===== src/rtl/ser_link_pkg.sv =====
// Shared definitions for the framed serial link: FSM states, default word size
// and a width helper.
package ser_link_pkg;

  localparam int DEF_WORD_SIZE = 8;

  typedef enum logic [1:0] {
    ST_IDLE,
    ST_SHIFT,
    ST_GAP
  } link_state_t;

  // Minimum width of 1 so single-value counters and indices stay legal vectors.
  function automatic int clog2(input int n);
    int r;
    r = 0;
    while ((1 << r) < n) r++;
    return (r < 1) ? 1 : r;
  endfunction

endpackage


===== src/rtl/ser_tx_arbiter_rr_pick.sv =====
// Combinational round-robin selector: the first set req strictly after ptr,
// wrapping around, wins.
module rr_pick
  import ser_link_pkg::*;
#(
  parameter  int NUM_REQ = 4,
  localparam int ID_W    = clog2(NUM_REQ)
) (
  input  logic [NUM_REQ-1:0] req,
  input  logic [ID_W-1:0]    ptr,
  output logic [NUM_REQ-1:0] win_oh,
  output logic [ID_W-1:0]    win_idx,
  output logic               any_req
);

  logic [ID_W-1:0] j;

  // Scan from the farthest offset down so the nearest candidate overwrites last.
  always_comb begin
    win_oh  = '0;
    win_idx = '0;
    any_req = |req;
    j       = '0;
    for (int k = NUM_REQ; k >= 1; k--) begin
      j = ID_W'((int'(ptr) + k) % NUM_REQ);
      if (req[j]) begin
        win_oh    = '0;
        win_oh[j] = 1'b1;
        win_idx   = j;
      end
    end
  end

endmodule


===== src/rtl/ser_tx_arbiter.sv =====
// Round-robin arbiter that serialises one requester's word at a time, MSB first,
// with lsb_out marking the final bit of each word.
module ser_tx_arbiter
  import ser_link_pkg::*;
#(
  parameter  int WORD_SIZE = DEF_WORD_SIZE,
  parameter  int NUM_REQ   = 4,
  parameter  int GAP       = 0,
  localparam int ID_W      = clog2(NUM_REQ)
) (
  input  logic                         clk,
  input  logic                         reset,
  input  logic [NUM_REQ-1:0]           req,
  input  logic [NUM_REQ*WORD_SIZE-1:0] data,
  input  logic                         pause,
  output logic [NUM_REQ-1:0]           ack,
  output logic                         serial_out,
  output logic                         lsb_out,
  output logic                         active,
  output logic [ID_W-1:0]              grant_id
);

  localparam int BC_W = clog2(WORD_SIZE);
  localparam int GC_W = clog2(GAP + 1);
  localparam logic [BC_W-1:0] BIT_LAST = BC_W'(WORD_SIZE - 1);
  localparam logic [GC_W-1:0] GAP_LAST = GC_W'((GAP > 0) ? GAP - 1 : 0);

  if (WORD_SIZE < 2) begin : g_bad_word
    $error("ser_tx_arbiter: WORD_SIZE must be >= 2");
  end
  if (NUM_REQ < 2) begin : g_bad_req
    $error("ser_tx_arbiter: NUM_REQ must be >= 2");
  end

  link_state_t          state;
  logic [BC_W-1:0]      bit_cnt;
  logic [GC_W-1:0]      gap_cnt;
  logic [WORD_SIZE-1:0] shreg;
  logic [ID_W-1:0]      last_grant;

  logic [NUM_REQ-1:0]   win_oh;
  logic [ID_W-1:0]      win_idx;
  logic                 any_req;
  logic                 sample_pt;
  logic                 grant;
  logic [WORD_SIZE-1:0] win_word;

  rr_pick #(.NUM_REQ(NUM_REQ)) u_pick (
    .req     (req),
    .ptr     (last_grant),
    .win_oh  (win_oh),
    .win_idx (win_idx),
    .any_req (any_req)
  );

  always_comb begin
    case (state)
      ST_IDLE:  sample_pt = 1'b1;
      ST_SHIFT: sample_pt = (GAP == 0) && (bit_cnt == BIT_LAST);
      ST_GAP:   sample_pt = (gap_cnt == GAP_LAST);
      default:  sample_pt = 1'b1;
    endcase
  end

  assign grant    = sample_pt && !pause && any_req;
  assign win_word = data[int'(win_idx)*WORD_SIZE +: WORD_SIZE];

  // serial_out is a registered copy of shreg's MSB, so each shift forwards
  // the bit below the current MSB.
  always_ff @(posedge clk) begin
    if (reset) begin
      state      <= ST_IDLE;
      bit_cnt    <= '0;
      gap_cnt    <= '0;
      shreg      <= '0;
      last_grant <= ID_W'(NUM_REQ - 1);
      ack        <= '0;
      serial_out <= 1'b0;
      lsb_out    <= 1'b0;
      active     <= 1'b0;
      grant_id   <= '0;
    end else begin
      ack <= '0;
      if (grant) begin
        state      <= ST_SHIFT;
        bit_cnt    <= '0;
        gap_cnt    <= '0;
        shreg      <= win_word;
        last_grant <= win_idx;
        ack        <= win_oh;
        serial_out <= win_word[WORD_SIZE-1];
        lsb_out    <= 1'b0;
        active     <= 1'b1;
        grant_id   <= win_idx;
      end else begin
        case (state)
          ST_SHIFT: begin
            if (bit_cnt != BIT_LAST) begin
              bit_cnt    <= bit_cnt + 1'b1;
              shreg      <= shreg << 1;
              serial_out <= shreg[WORD_SIZE-2];
              lsb_out    <= ((bit_cnt + 1'b1) == BIT_LAST);
            end else begin
              state      <= (GAP > 0) ? ST_GAP : ST_IDLE;
              gap_cnt    <= '0;
              serial_out <= 1'b0;
              lsb_out    <= 1'b0;
              active     <= 1'b0;
              grant_id   <= '0;
            end
          end
          ST_GAP: begin
            if (gap_cnt != GAP_LAST) gap_cnt <= gap_cnt + 1'b1;
            else                     state   <= ST_IDLE;
          end
          default: state <= ST_IDLE;
        endcase
      end
    end
  end

endmodule


===== config.mk =====
export PLATFORM = asap7
export DESIGN_NAME = ser_tx_arbiter
export DESIGN_NICKNAME = d
export VERILOG_FILES = /design/src/rtl/ser_link_pkg.sv /design/src/rtl/ser_tx_arbiter_rr_pick.sv /design/src/rtl/ser_tx_arbiter.sv
export SDC_FILE = /design/constraint.sdc
export NUM_CORES = 1
export LEC_CHECK = 0
export BUFFER_PORTS_ARGS = -buffer_cell BUFx3_ASAP7_75t_R
export CAP_MARGIN = 30
export CORE_MARGIN = 0.5
export CORE_UTILIZATION = 53
export CORNER = TC
export DETAILED_ROUTE_END_ITERATION = 6
export GPL_ROUTABILITY_DRIVEN = 0
export PLACE_DENSITY_LB_ADDON = 0.15
export SYNTH_ARGS = -nofsm -noshare
export SYNTH_HDL_FRONTEND = slang
export SYNTH_HIERARCHICAL = 1
export SYNTH_MINIMUM_KEEP_SIZE = 0
export SYNTH_SLANG_ARGS = --single-unit

===== constraint.sdc =====
# times in ps, capacitances in fF
create_clock -name clk -period 360 [get_ports clk]
set_clock_uncertainty 5 [all_clocks]
set_input_delay 0 -clock clk [delete_from_list [all_inputs] [get_ports clk]]
set_output_delay 0 -clock clk [all_outputs]
set_load 1 [all_outputs]

==> reports/qor.yml, run 1 <==
status:
  outcome: "finished with violations"
  failed_checks: "hold timing"
yosys:
  synth_seq_cells: 22
  ys.flop_type: "DFFHQNx1"
  yosysSeqAreaShare_pct: 29.16
  synth.avg_cell_area_sq_um: 0.1189
  synth.distinct_cells: 32
  syn_area_sq_um: 22.00
  syn_inst: 185
  yosys_warnings: 33
  syn_nets: 224
  async_flop_share_pct: 0
placement:
  port_buffers: 47
  place_area_sq_um: 26.38
  dp.cells: 270
  hpwl_um: 340.7
cts:
  cts_tree: "built"
  cts.sinks: 22
  cts.path.max_buffers: 2
  post-cts-setup-buffers: 0
  cts-root-buf: "BUFx2"
  clk_pin_slew_ps: 43
  numCtsBuffers: 3
  htreeDepth: 1
  insertion_delay_ps: 50
route:
  routed-via-count: 1806
  m2_length_um: 161
  m4_length_um: 25
  post_drt_wl_per_cell_um: 1.446
  firstDrtPassIters: 2
  vias_per_cell: 6.293
  drc: 0
  detail-route-antenna-nets: 0
  dr_wl_m3_um: 206
  drt_iter0_markers: 27
  wl_um: 415
timing:
  period_share_pct: 97.16
  setup_viol: 0
  rsz0062_at_grt: "false"
  finalHoldViolations: 1
  maxSlewHeadroom_pct: 65.87
  slew_violations: 0
  period_needed_ps: 349.8
  tns_ps: 0
  max_freq_mhz: 2859
  worst_pin_slew_ps: 109.2
  hold_ws_ps: -0.4459
setup_path:
  crit_path_start: "last_grant[1]"
  r2r-start: "last_grant[1]"
  r2r-end: "shreg[3]"
  worstSetupEndpointType: "register"
  worstRegToRegCells: 10
  critPathMaxFanout: 13
  required_ps: 402
  r2r_setup_slack_ps: 10
  worstSetupStartpointType: "register"
  crit_arrival_ps: 392
  crit_end: "shreg[3]"
  crit_type: "register to register"
power_and_ir_drop:
  leakage_nw: 24.21
  vdd_drop_max_uv: 2276
  power_density_mw_per_mm2: 6727
floorplan:
  ioPinCount: 48
  die_w_um: 7.442
  coreArea_sq_um: 39.57
  die_h_um: 7.442
  die-area_sq_um: 55.38
  start_util_pct: 55.60
  num_rows: 23
cells_and_area:
  final_area_sq_um: 27.63
  finalNonFillerCells: 287
  fin_nets: 281
  drive_above_1_share_pct: 50.62
  antennaDiodeCount: 0
  syn_to_final_growth_pct: 25.58
global_routing:
  grt_pass1_vias: 1782
  grt_overflow_total: 0
  grt_usage_pct: 9.644
  grt_max_degree: 17
  grt_pass1_wl_um: 719
flow_run:
  max_cap_viol_count: 0
min_path:
  hold_class: "input pin to register"
[layer usage]
metal	share of wire [%]	GRT usage, %
M2	39	21.71
M3	50	19.79
M4	6.0	1.181
M5	5.1	4.118
M6	0	0
M7	0	0
[registers in the layout, summed over array words and instances (netlist names)]
| signal | cells |
|---|---|
| shreg | 7 |
| state | 1 |
| serial_out | 1 |
| lsb_out | 1 |
| last_grant | 2 |
| grant_id | 2 |
| bit_cnt | 3 |
| active | 1 |
| ack | 4 |
[synthesized netlist by cell type, types with 2 or more instances]
cell	number	share of area, %
OR2x2	6	2.4
AND2x4	2	1.3
AOI21x1	3	1.6
AO21x1	21	8.3
INVx1	31	6.2
AO32x1	4	2.1
BUFx3	2	0.80
AO222x2	6	4.8
BUFx2	2	0.66
AND3x1	7	2.8
OAI21x1	4	2.1
AND2x2	14	5.6
NAND2x1	6	2.4
OR3x1	8	3.2
BUFx6f	6	4.0
NOR2x1	7	2.8
DFFHQNx1	22	29
OA211x2	10	5.3
AO22x1	2	1.2
OA21x2	9	4.2
OR4x1	2	0.93
[area by class of cell]
type | count | area (sq um)
clock buffers | 3 | 0.2187
fillers | 223 | 11.94
well taps | 46 | 1.341
clock inverters | 1 | 0.07290
multi-input cells | 120 | 12.70
inverters | 32 | 1.443
flip-flops and latches | 22 | 6.415
repair buffers | 63 | 5.438
[how the worst min path moves through the flow]
stage / startpoint / to / slack [ps] / cells after the start
final: data[23] / serial_out / -0.4 / 5
after global routing: data[23] / serial_out / 1 / 5
after CTS: data[23] / serial_out / 1 / 5
after detailed placement: reset / shreg[0] / 22 / 2
after global placement: reset / shreg[0] / 22 / 2
after floorplan: req[1] / ack[1] / 15 / 2
[logic make-up after synthesis]
family | Yosys count | share of synthesized area [%]
AOI/OAI and AO/OA | 64 | 33.00
buffers and inverters | 43 | 13.12
DFF | 22 | 29.16
and+or+nand+nor | 56 | 24.72
[through the flow]
| step | setup slack [ps] | power (W) | hold slack (ps) | utilization [%] |
|---|---|---|---|---|
| 2_1_floorplan | 40.02 | 0.0001417 | 14.52 | - |
| 3_3_place_gp | 21.74 | 0.0001524 | 22.06 | 66.65 |
| 3_5_place_dp | 15.53 | 0.0001536 | 22.22 | 66.65 |
| 4_1_cts | 10.48 | 0.0001856 | 1.316 | 69.79 |
| 5_1_grt | 2.457 | 0.0001909 | 1.037 | 69.82 |
| 6_report | 10.22 | 0.0001859 | -0.4459 | 69.82 |
[where the power goes]
part	internal, W	total, W	switching, W
combinational	0.0000402	0.0000705	0.0000303
sequential	0.0000786	0.0000823	0.00000365
clock	0.00000984	0.0000331	0.0000233
[critical path: stages (launching register included)]
cell and delay [ps]:
DFFHQNx1 56, INVx1 29, BUFx6f 30, OAI21x1 9, AO32x1 30, AO21x2 38, BUFx6f 28, AND2x2 22
AO21x1 22, AO222x2 42, OA211x2 32
[layout by cell type (no fill, tap or decap), drive strengths merged]
cell type	count
AND2	16
AND3	7
AO21	22
AO22	3
AO222	6
AO32	4
AO33	1
AOI21	3
AOI221	1
BUF	66
DFFHQN	22
INV	33
NAND2	7
NOR2	8
NOR3	2
OA21	9
OA211	10
OAI21	4
OAI22	1
OR2	6
OR3	8
OR4	2
[what timing repair did]
action,CTS,global route
gates resized for setup,0,1
hold buffers,13,0
endpoints found under the setup margin,0,5
hold endpoints to repair,14,0
Power figures use the tool's default switching activity.
==> run 2, diff against run 1 <==
- PLACE_DENSITY: unset -> 0.89
- PLACE_DENSITY_LB_ADDON: 0.15 -> unset
==> reports/qor.yml, run 2 (synthesis results as in run 1) <==
status:
  outcome: "finished, final reports clean"
placement:
  port_buffers: 47  # unchanged
  preCtsSetupSlack_ps: 6.554  # -8.978 ps
  hpwl_um: 316.8  # -7.0%
route:
  firstDrtPassIters: 4  # +2
  detail-route-antenna-nets: 0  # unchanged
  m2_length_um: 160  # -0.62%
  routed-via-count: 1777  # -1.6%
  dr_wl_m3_um: 200  # -2.9%
  wl_um: 410  # -1.2%
  drc: 0  # unchanged
  post_drt_wl_per_cell_um: 1.414  # -2.2%
  dr.max_layer_used: "M5"
  drt_iter0_markers: 53  # +96%
  vias_per_cell: 6.128  # -2.6%
  m4_length_um: 30  # +20%
timing:
  tns_ps: 0  # unchanged
  period_share_pct: 93.41  # -3.8 points
  period_needed_ps: 336.3  # -13.50 ps
  max_freq_mhz: 2974  # +4.0%
  setup_viol: 0  # unchanged
  finalHoldViolations: 0  # -1
  slew_violations: 0  # unchanged
  worst_slack_ps: 23.72  # +13.50 ps
  worst_pin_slew_ps: 104.7  # -4.562 ps
  maxSlewHeadroom_pct: 67.29  # +1.4 points
  rsz0062_at_grt: "false"
cts:
  cts.sinks: 22  # unchanged
  cts.path.max_buffers: 2  # unchanged
  insertion_delay_ps: 48  # -2 ps
  htreeDepth: 1  # unchanged
  cts_tree: "built"
  cts-root-buf: "BUFx2"
  numCtsBuffers: 3  # unchanged
  clk_pin_slew_ps: 39  # -3 ps
  post-cts-setup-buffers: 0  # unchanged
floorplan:
  die-area_sq_um: 55.38  # unchanged
  num_rows: 23  # unchanged
  die_w_um: 7.442  # unchanged
  die_h_um: 7.442  # unchanged
  start_util_pct: 55.60  # unchanged
  coreArea_sq_um: 39.57  # unchanged
  ioPinCount: 48  # unchanged
global_routing:
  grt_max_degree: 17  # unchanged
  grt_pass1_vias: 1727  # -3.1%
  grt_usage_pct: 9.247  # -0.40 points
  grt_pass1_wl_um: 694  # -3.5%
  grt_overflow_total: 0  # unchanged
power_and_ir_drop:
  power_w: 0.0001854  # -0.24%
  vdd_drop_max_uv: 2360  # +3.7%
  power_density_mw_per_mm2: 6689  # -0.56%
  leakage_nw: 24.10  # -0.46%
setup_path:
  critPathMaxFanout: 15  # +2
  cpMaxStageDelayCell: "DFFHQNx1"
  crit_type: "register to register"
  crit_family: "compound AO/OA/AOI/OAI gates"
  crit_chain: "INVx1 > BUFx3 > OAI21x1 > AO32x1 > AO21x2 > INVx2 > AO21x1 > AO222x2 > OA211x2"
  slowest_delay_ps: 57  # about the same
  worstSetupStartpointType: "register"
  crit_arrival_ps: 379  # -12 ps
  worstSetupEndpointType: "register"
  required_ps: 403  # about the same
  r2r_setup_slack_ps: 24  # +14 ps
  critPathBufInv: 3  # unchanged
cells_and_area:
  ff_latch_area_sq_um: 6.415  # unchanged
  layout_common_cells: "BUFx3, INVx1, DFFHQNx1"
  reg_top3: "shreg: 7 flops, ack: 4 flops, bit_cnt: 3 flops"
  syn_to_final_growth_pct: 25.98
  final_common_cell: "BUFx3"
  n_fill_cell: 202  # -9.4%
  drive_above_1_share_pct: 51.23  # +0.61 points
  regMostFlops: "shreg"
  multi_input_area_sq_um: 12.70  # unchanged
  largest_register_ff_count: 7  # unchanged
  antennaDiodeCount: 0  # unchanged
  fin_nets: 284  # +1.1%
min_path:
  hold_class: "input pin to register"
flow_run:
  max_cap_viol_count: 0  # unchanged
==> run 2: path summary, 6_finish.rpt <==
path                  from       end  cells past startpoint
max          last_grant[1]  shreg[5]                      9
min                  reset  shreg[0]                      4
max reg2reg  last_grant[1]  shreg[5]                      9
min reg2reg        lsb_out   lsb_out                      2
==> run 2: final cells by class <==
class                   count  share of cell area (%)
clock buffers               3                  0.7891
clock inverters             1                  0.2630
inverters                  32                   5.208
multi-input cells         120                   45.82
flip-flops and latches     22                   23.15
well taps                  46                   4.840
repair buffers             66                   19.94
==> run 2: worst reg2reg max path: cells and delay by family, from the launching register on <==
| kind | cells | stage delay, ps |
|---|---|---|
| AOI/OAI and AO/OA | 6 | 185 |
| buffers and inverters | 3 | 90 |
| DFF | 1 | 57 |
==> run 2: what timing repair did <==
action | in CTS | in global routing
endpoints found under the setup margin | 0 | 7
hold buffers | 15 | 2
gates resized for setup | 0 | 1
hold endpoints to repair | 15 | 1
==> run 2: power breakdown <==
| group | total [W] | switching (W) | internal [W] |
|---|---|---|---|
| Combinational | 0.0000706 | 0.0000304 | 0.0000402 |
| Clock | 0.0000325 | 0.0000227 | 0.00000985 |
| Sequential | 0.0000823 | 0.00000366 | 0.0000786 |
| Total | 0.000185 | 0.0000567 | 0.000129 |
==> run 2: layer usage <==
metal | GRT usage, % | vias up
M1 | - | 758
M2 | 21.21 | 886
M3 | 18.82 | 105
M4 | 1.328 | 28
M5 | 3.497 | 0
M6 | 0 | 0
M7 | 0 | -
==> run 2: stage by stage <==
step	utilization, %	instance area, sq um	hold slack [ps]	std cells
2_1_floorplan	-	22.00	14.52	185
3_3_place_gp	66.14	26.17	21.37	269
3_5_place_dp	66.14	26.17	23.14	269
4_1_cts	69.64	27.56	0.1215	288
5_1_grt	70.04	27.72	3.968	290
6_report	70.04	27.72	2.562	290
==> run 3, diff against run 2 <==
- BUFFER_PORTS_ARGS: -buffer_cell BUFx3_ASAP7_75t_R -> -buffer_cell BUFx2_ASAP7_75t_R
- CORE_UTILIZATION: 53 -> 45
- PLACE_DENSITY: 0.89 -> 0.79
==> reports/qor.yml, run 3 (synthesis results as in run 1) <==
cells_and_area:
  final_common_cell: "BUFx2"
  reg_top3: "shreg: 7 flops, ack: 4 flops, bit_cnt: 3 flops"
  syn_to_final_growth_pct: 20.94
  regMostFlops: "shreg"
  layout_common_cells: "BUFx2, INVx1, DFFHQNx1"
  n_fill_cell: 256  # +27%
  fin_nets: 277  # -2.5%
  drive_above_1_share_pct: 49.15  # -2.1 points
  antennaDiodeCount: 0  # unchanged
  largest_register_ff_count: 7  # unchanged
  ff_latch_area_sq_um: 6.415  # unchanged
  finalNonFillerCells: 286  # -1.4%
  multi_input_area_sq_um: 12.70  # unchanged
timing:
  maxSlewHeadroom_pct: 66.74  # -0.56 points
  finalHoldViolations: 0  # unchanged
  max_freq_mhz: 2920  # -1.8%
  rsz0062_at_grt: "false"
  period_share_pct: 95.13  # +1.7 points
  tns_ps: 0  # unchanged
  period_needed_ps: 342.5  # +6.208 ps
  slew_violations: 0  # unchanged
  worst_pin_slew_ps: 106.4  # +1.776 ps
  setup_viol: 0  # unchanged
floorplan:
  num_rows: 25  # +8.7%
  die-area_sq_um: 63.87  # +15%
  start_util_pct: 47.16  # -8.4 points
  ioPinCount: 48  # unchanged
  die_w_um: 7.992  # +7.4%
  die_h_um: 7.992  # +7.4%
  coreArea_sq_um: 46.66  # +18%
power_and_ir_drop:
  p_int_w: 0.0001237  # -3.8%
  clockPowerShare_pct: 16.6  # -1.0 points
  vdd_drop_max_uv: 1935  # -18%
  p_switching_w: 0.00005375  # -5.3%
  pwr-share-comb_pct: 37.0  # -1.1 points
  swShare_pct: 30.28  # -0.33 points
  leakage_nw: 21.71  # -9.9%
  p_seq_share_pct: 46.4  # +2.0 points
  power_density_mw_per_mm2: 6671  # -0.26%
status:
  outcome: "finished, final reports clean"
setup_path:
  worstSetupStartpointType: "register"
  required_ps: 402  # about the same
  crit_type: "register to register"
  crit_arrival_ps: 384  # +5 ps
  worstSetupEndpointType: "register"
  critPathMaxFanout: 18  # +3
cts:
  htreeDepth: 1  # unchanged
  numCtsBuffers: 3  # unchanged
  post-cts-setup-buffers: 0  # unchanged
  cts.sinks: 22  # unchanged
  cts.path.max_buffers: 2  # unchanged
  cts_tree: "built"
  cts-root-buf: "BUFx2"
  cts.repair.resized: 0  # unchanged
  insertion_delay_ps: 47  # about the same
  clk_pin_slew_ps: 34  # -5 ps
global_routing:
  grt_overflow_total: 0  # unchanged
  grt_pass1_wl_um: 665  # -4.2%
  grt_pass1_vias: 1747  # +1.2%
  grt_usage_pct: 7.744  # -1.5 points
  grt_max_degree: 19  # +2
min_path:
  hold_class: "input pin to register"
placement:
  hpwl_um: 300.3  # -5.2%
  port_buffers: 47  # unchanged
  dp.cells: 273  # +1.5%
route:
  firstDrtPassIters: 3  # -1
  m4_length_um: 22  # -27%
  post_drt_wl_per_cell_um: 1.343  # -5.0%
  drc: 0  # unchanged
  wl_um: 384  # -6.3%
  vias_per_cell: 6.080  # -0.77%
  detail-route-antenna-nets: 0  # unchanged
  drt_iter0_markers: 61  # +15%
  m2_length_um: 157  # -1.9%
  routed-via-count: 1739  # -2.1%
  dr_wl_m3_um: 183  # -8.5%
flow_run:
  max_cap_viol_count: 0  # unchanged
## run 3: per-stage QoR
step | setup WS (ps) | instance area (sq um) | hold WS, ps | total power, W | utilization, %
final | 17.52 | 26.61 | 2.817 | 0.0001775 | 57.03
after global routing | 6.395 | 26.61 | 1.599 | 0.0001835 | 57.03
after CTS | 18.55 | 26.61 | 2.645 | 0.0001778 | 57.03
after detailed placement | 17.62 | 25.66 | 29.92 | 0.0001494 | 55.00
after global placement | 24.67 | 25.66 | 29.36 | 0.0001490 | 55.00
after floorplan | 40.02 | 22.00 | 14.52 | 0.0001417 | -
## run 3: routing by layer
layer | vias to the layer above | share of wire [%] | GRT usage, %
M4 | 28 | 5.7 | 0.8833
M3 | 103 | 48 | 15.26
M6 | 0 | 0 | 0
M5 | 0 | 5.5 | 3.839
M2 | 865 | 41 | 17.59
M1 | 743 | - | -
M7 | - | 0 | 0
## run 3: what timing repair did
| action | CTS | global route |
|---|---|---|
| hold buffers | 10 | 0 |
| endpoints found under the hold margin | 13 | 0 |
| endpoints found under the setup margin | 0 | 0 |
## run 3: power by group through the flow
| stage | Combinational [W] | Sequential, W | Clock (W) |
|---|---|---|---|
| 5_1_grt | 0.0000690 | 0.0000825 | 0.0000319 |
| 3_3_place_gp | 0.0000635 | 0.0000855 | 0 |
| 6_report | 0.0000657 | 0.0000823 | 0.0000295 |
| 4_1_cts | 0.0000659 | 0.0000823 | 0.0000296 |
| 2_1_floorplan | 0.0000576 | 0.0000841 | 0 |
| 3_5_place_dp | 0.0000639 | 0.0000855 | 0 |
## run 3: worst max-delay path: stages (launching register included)
cell,delay [ps]
DFFHQNx1,54
INVx1,31
BUFx3,36
INVx3,10
AO32x1,29
AO21x2,30
BUFx6f,25
AND2x2,24
AO21x1,22
AO222x2,42
OA211x2,32
## run 3: final cells by class
class	count	share of cell area, %
Tap cell	50	5.479
Sequential cell	22	24.11
Timing Repair Buffer	59	16.49
Multi-Input combinational cell	120	47.73
Inverter	32	5.370
Clock buffer	3	0.8219
## run 3: path summary, 6_finish.rpt
path | slack [ps] | start | depth (start not counted) | to
worst max-delay path | 18 | last_grant[1] | 10 | shreg[2]
worst min register to register | 62 | bit_cnt[2] | 1 | bit_cnt[2]
worst min-delay path | 3 | data[23] | 5 | serial_out
worst max register to register | 18 | last_grant[1] | 10 | shreg[2]
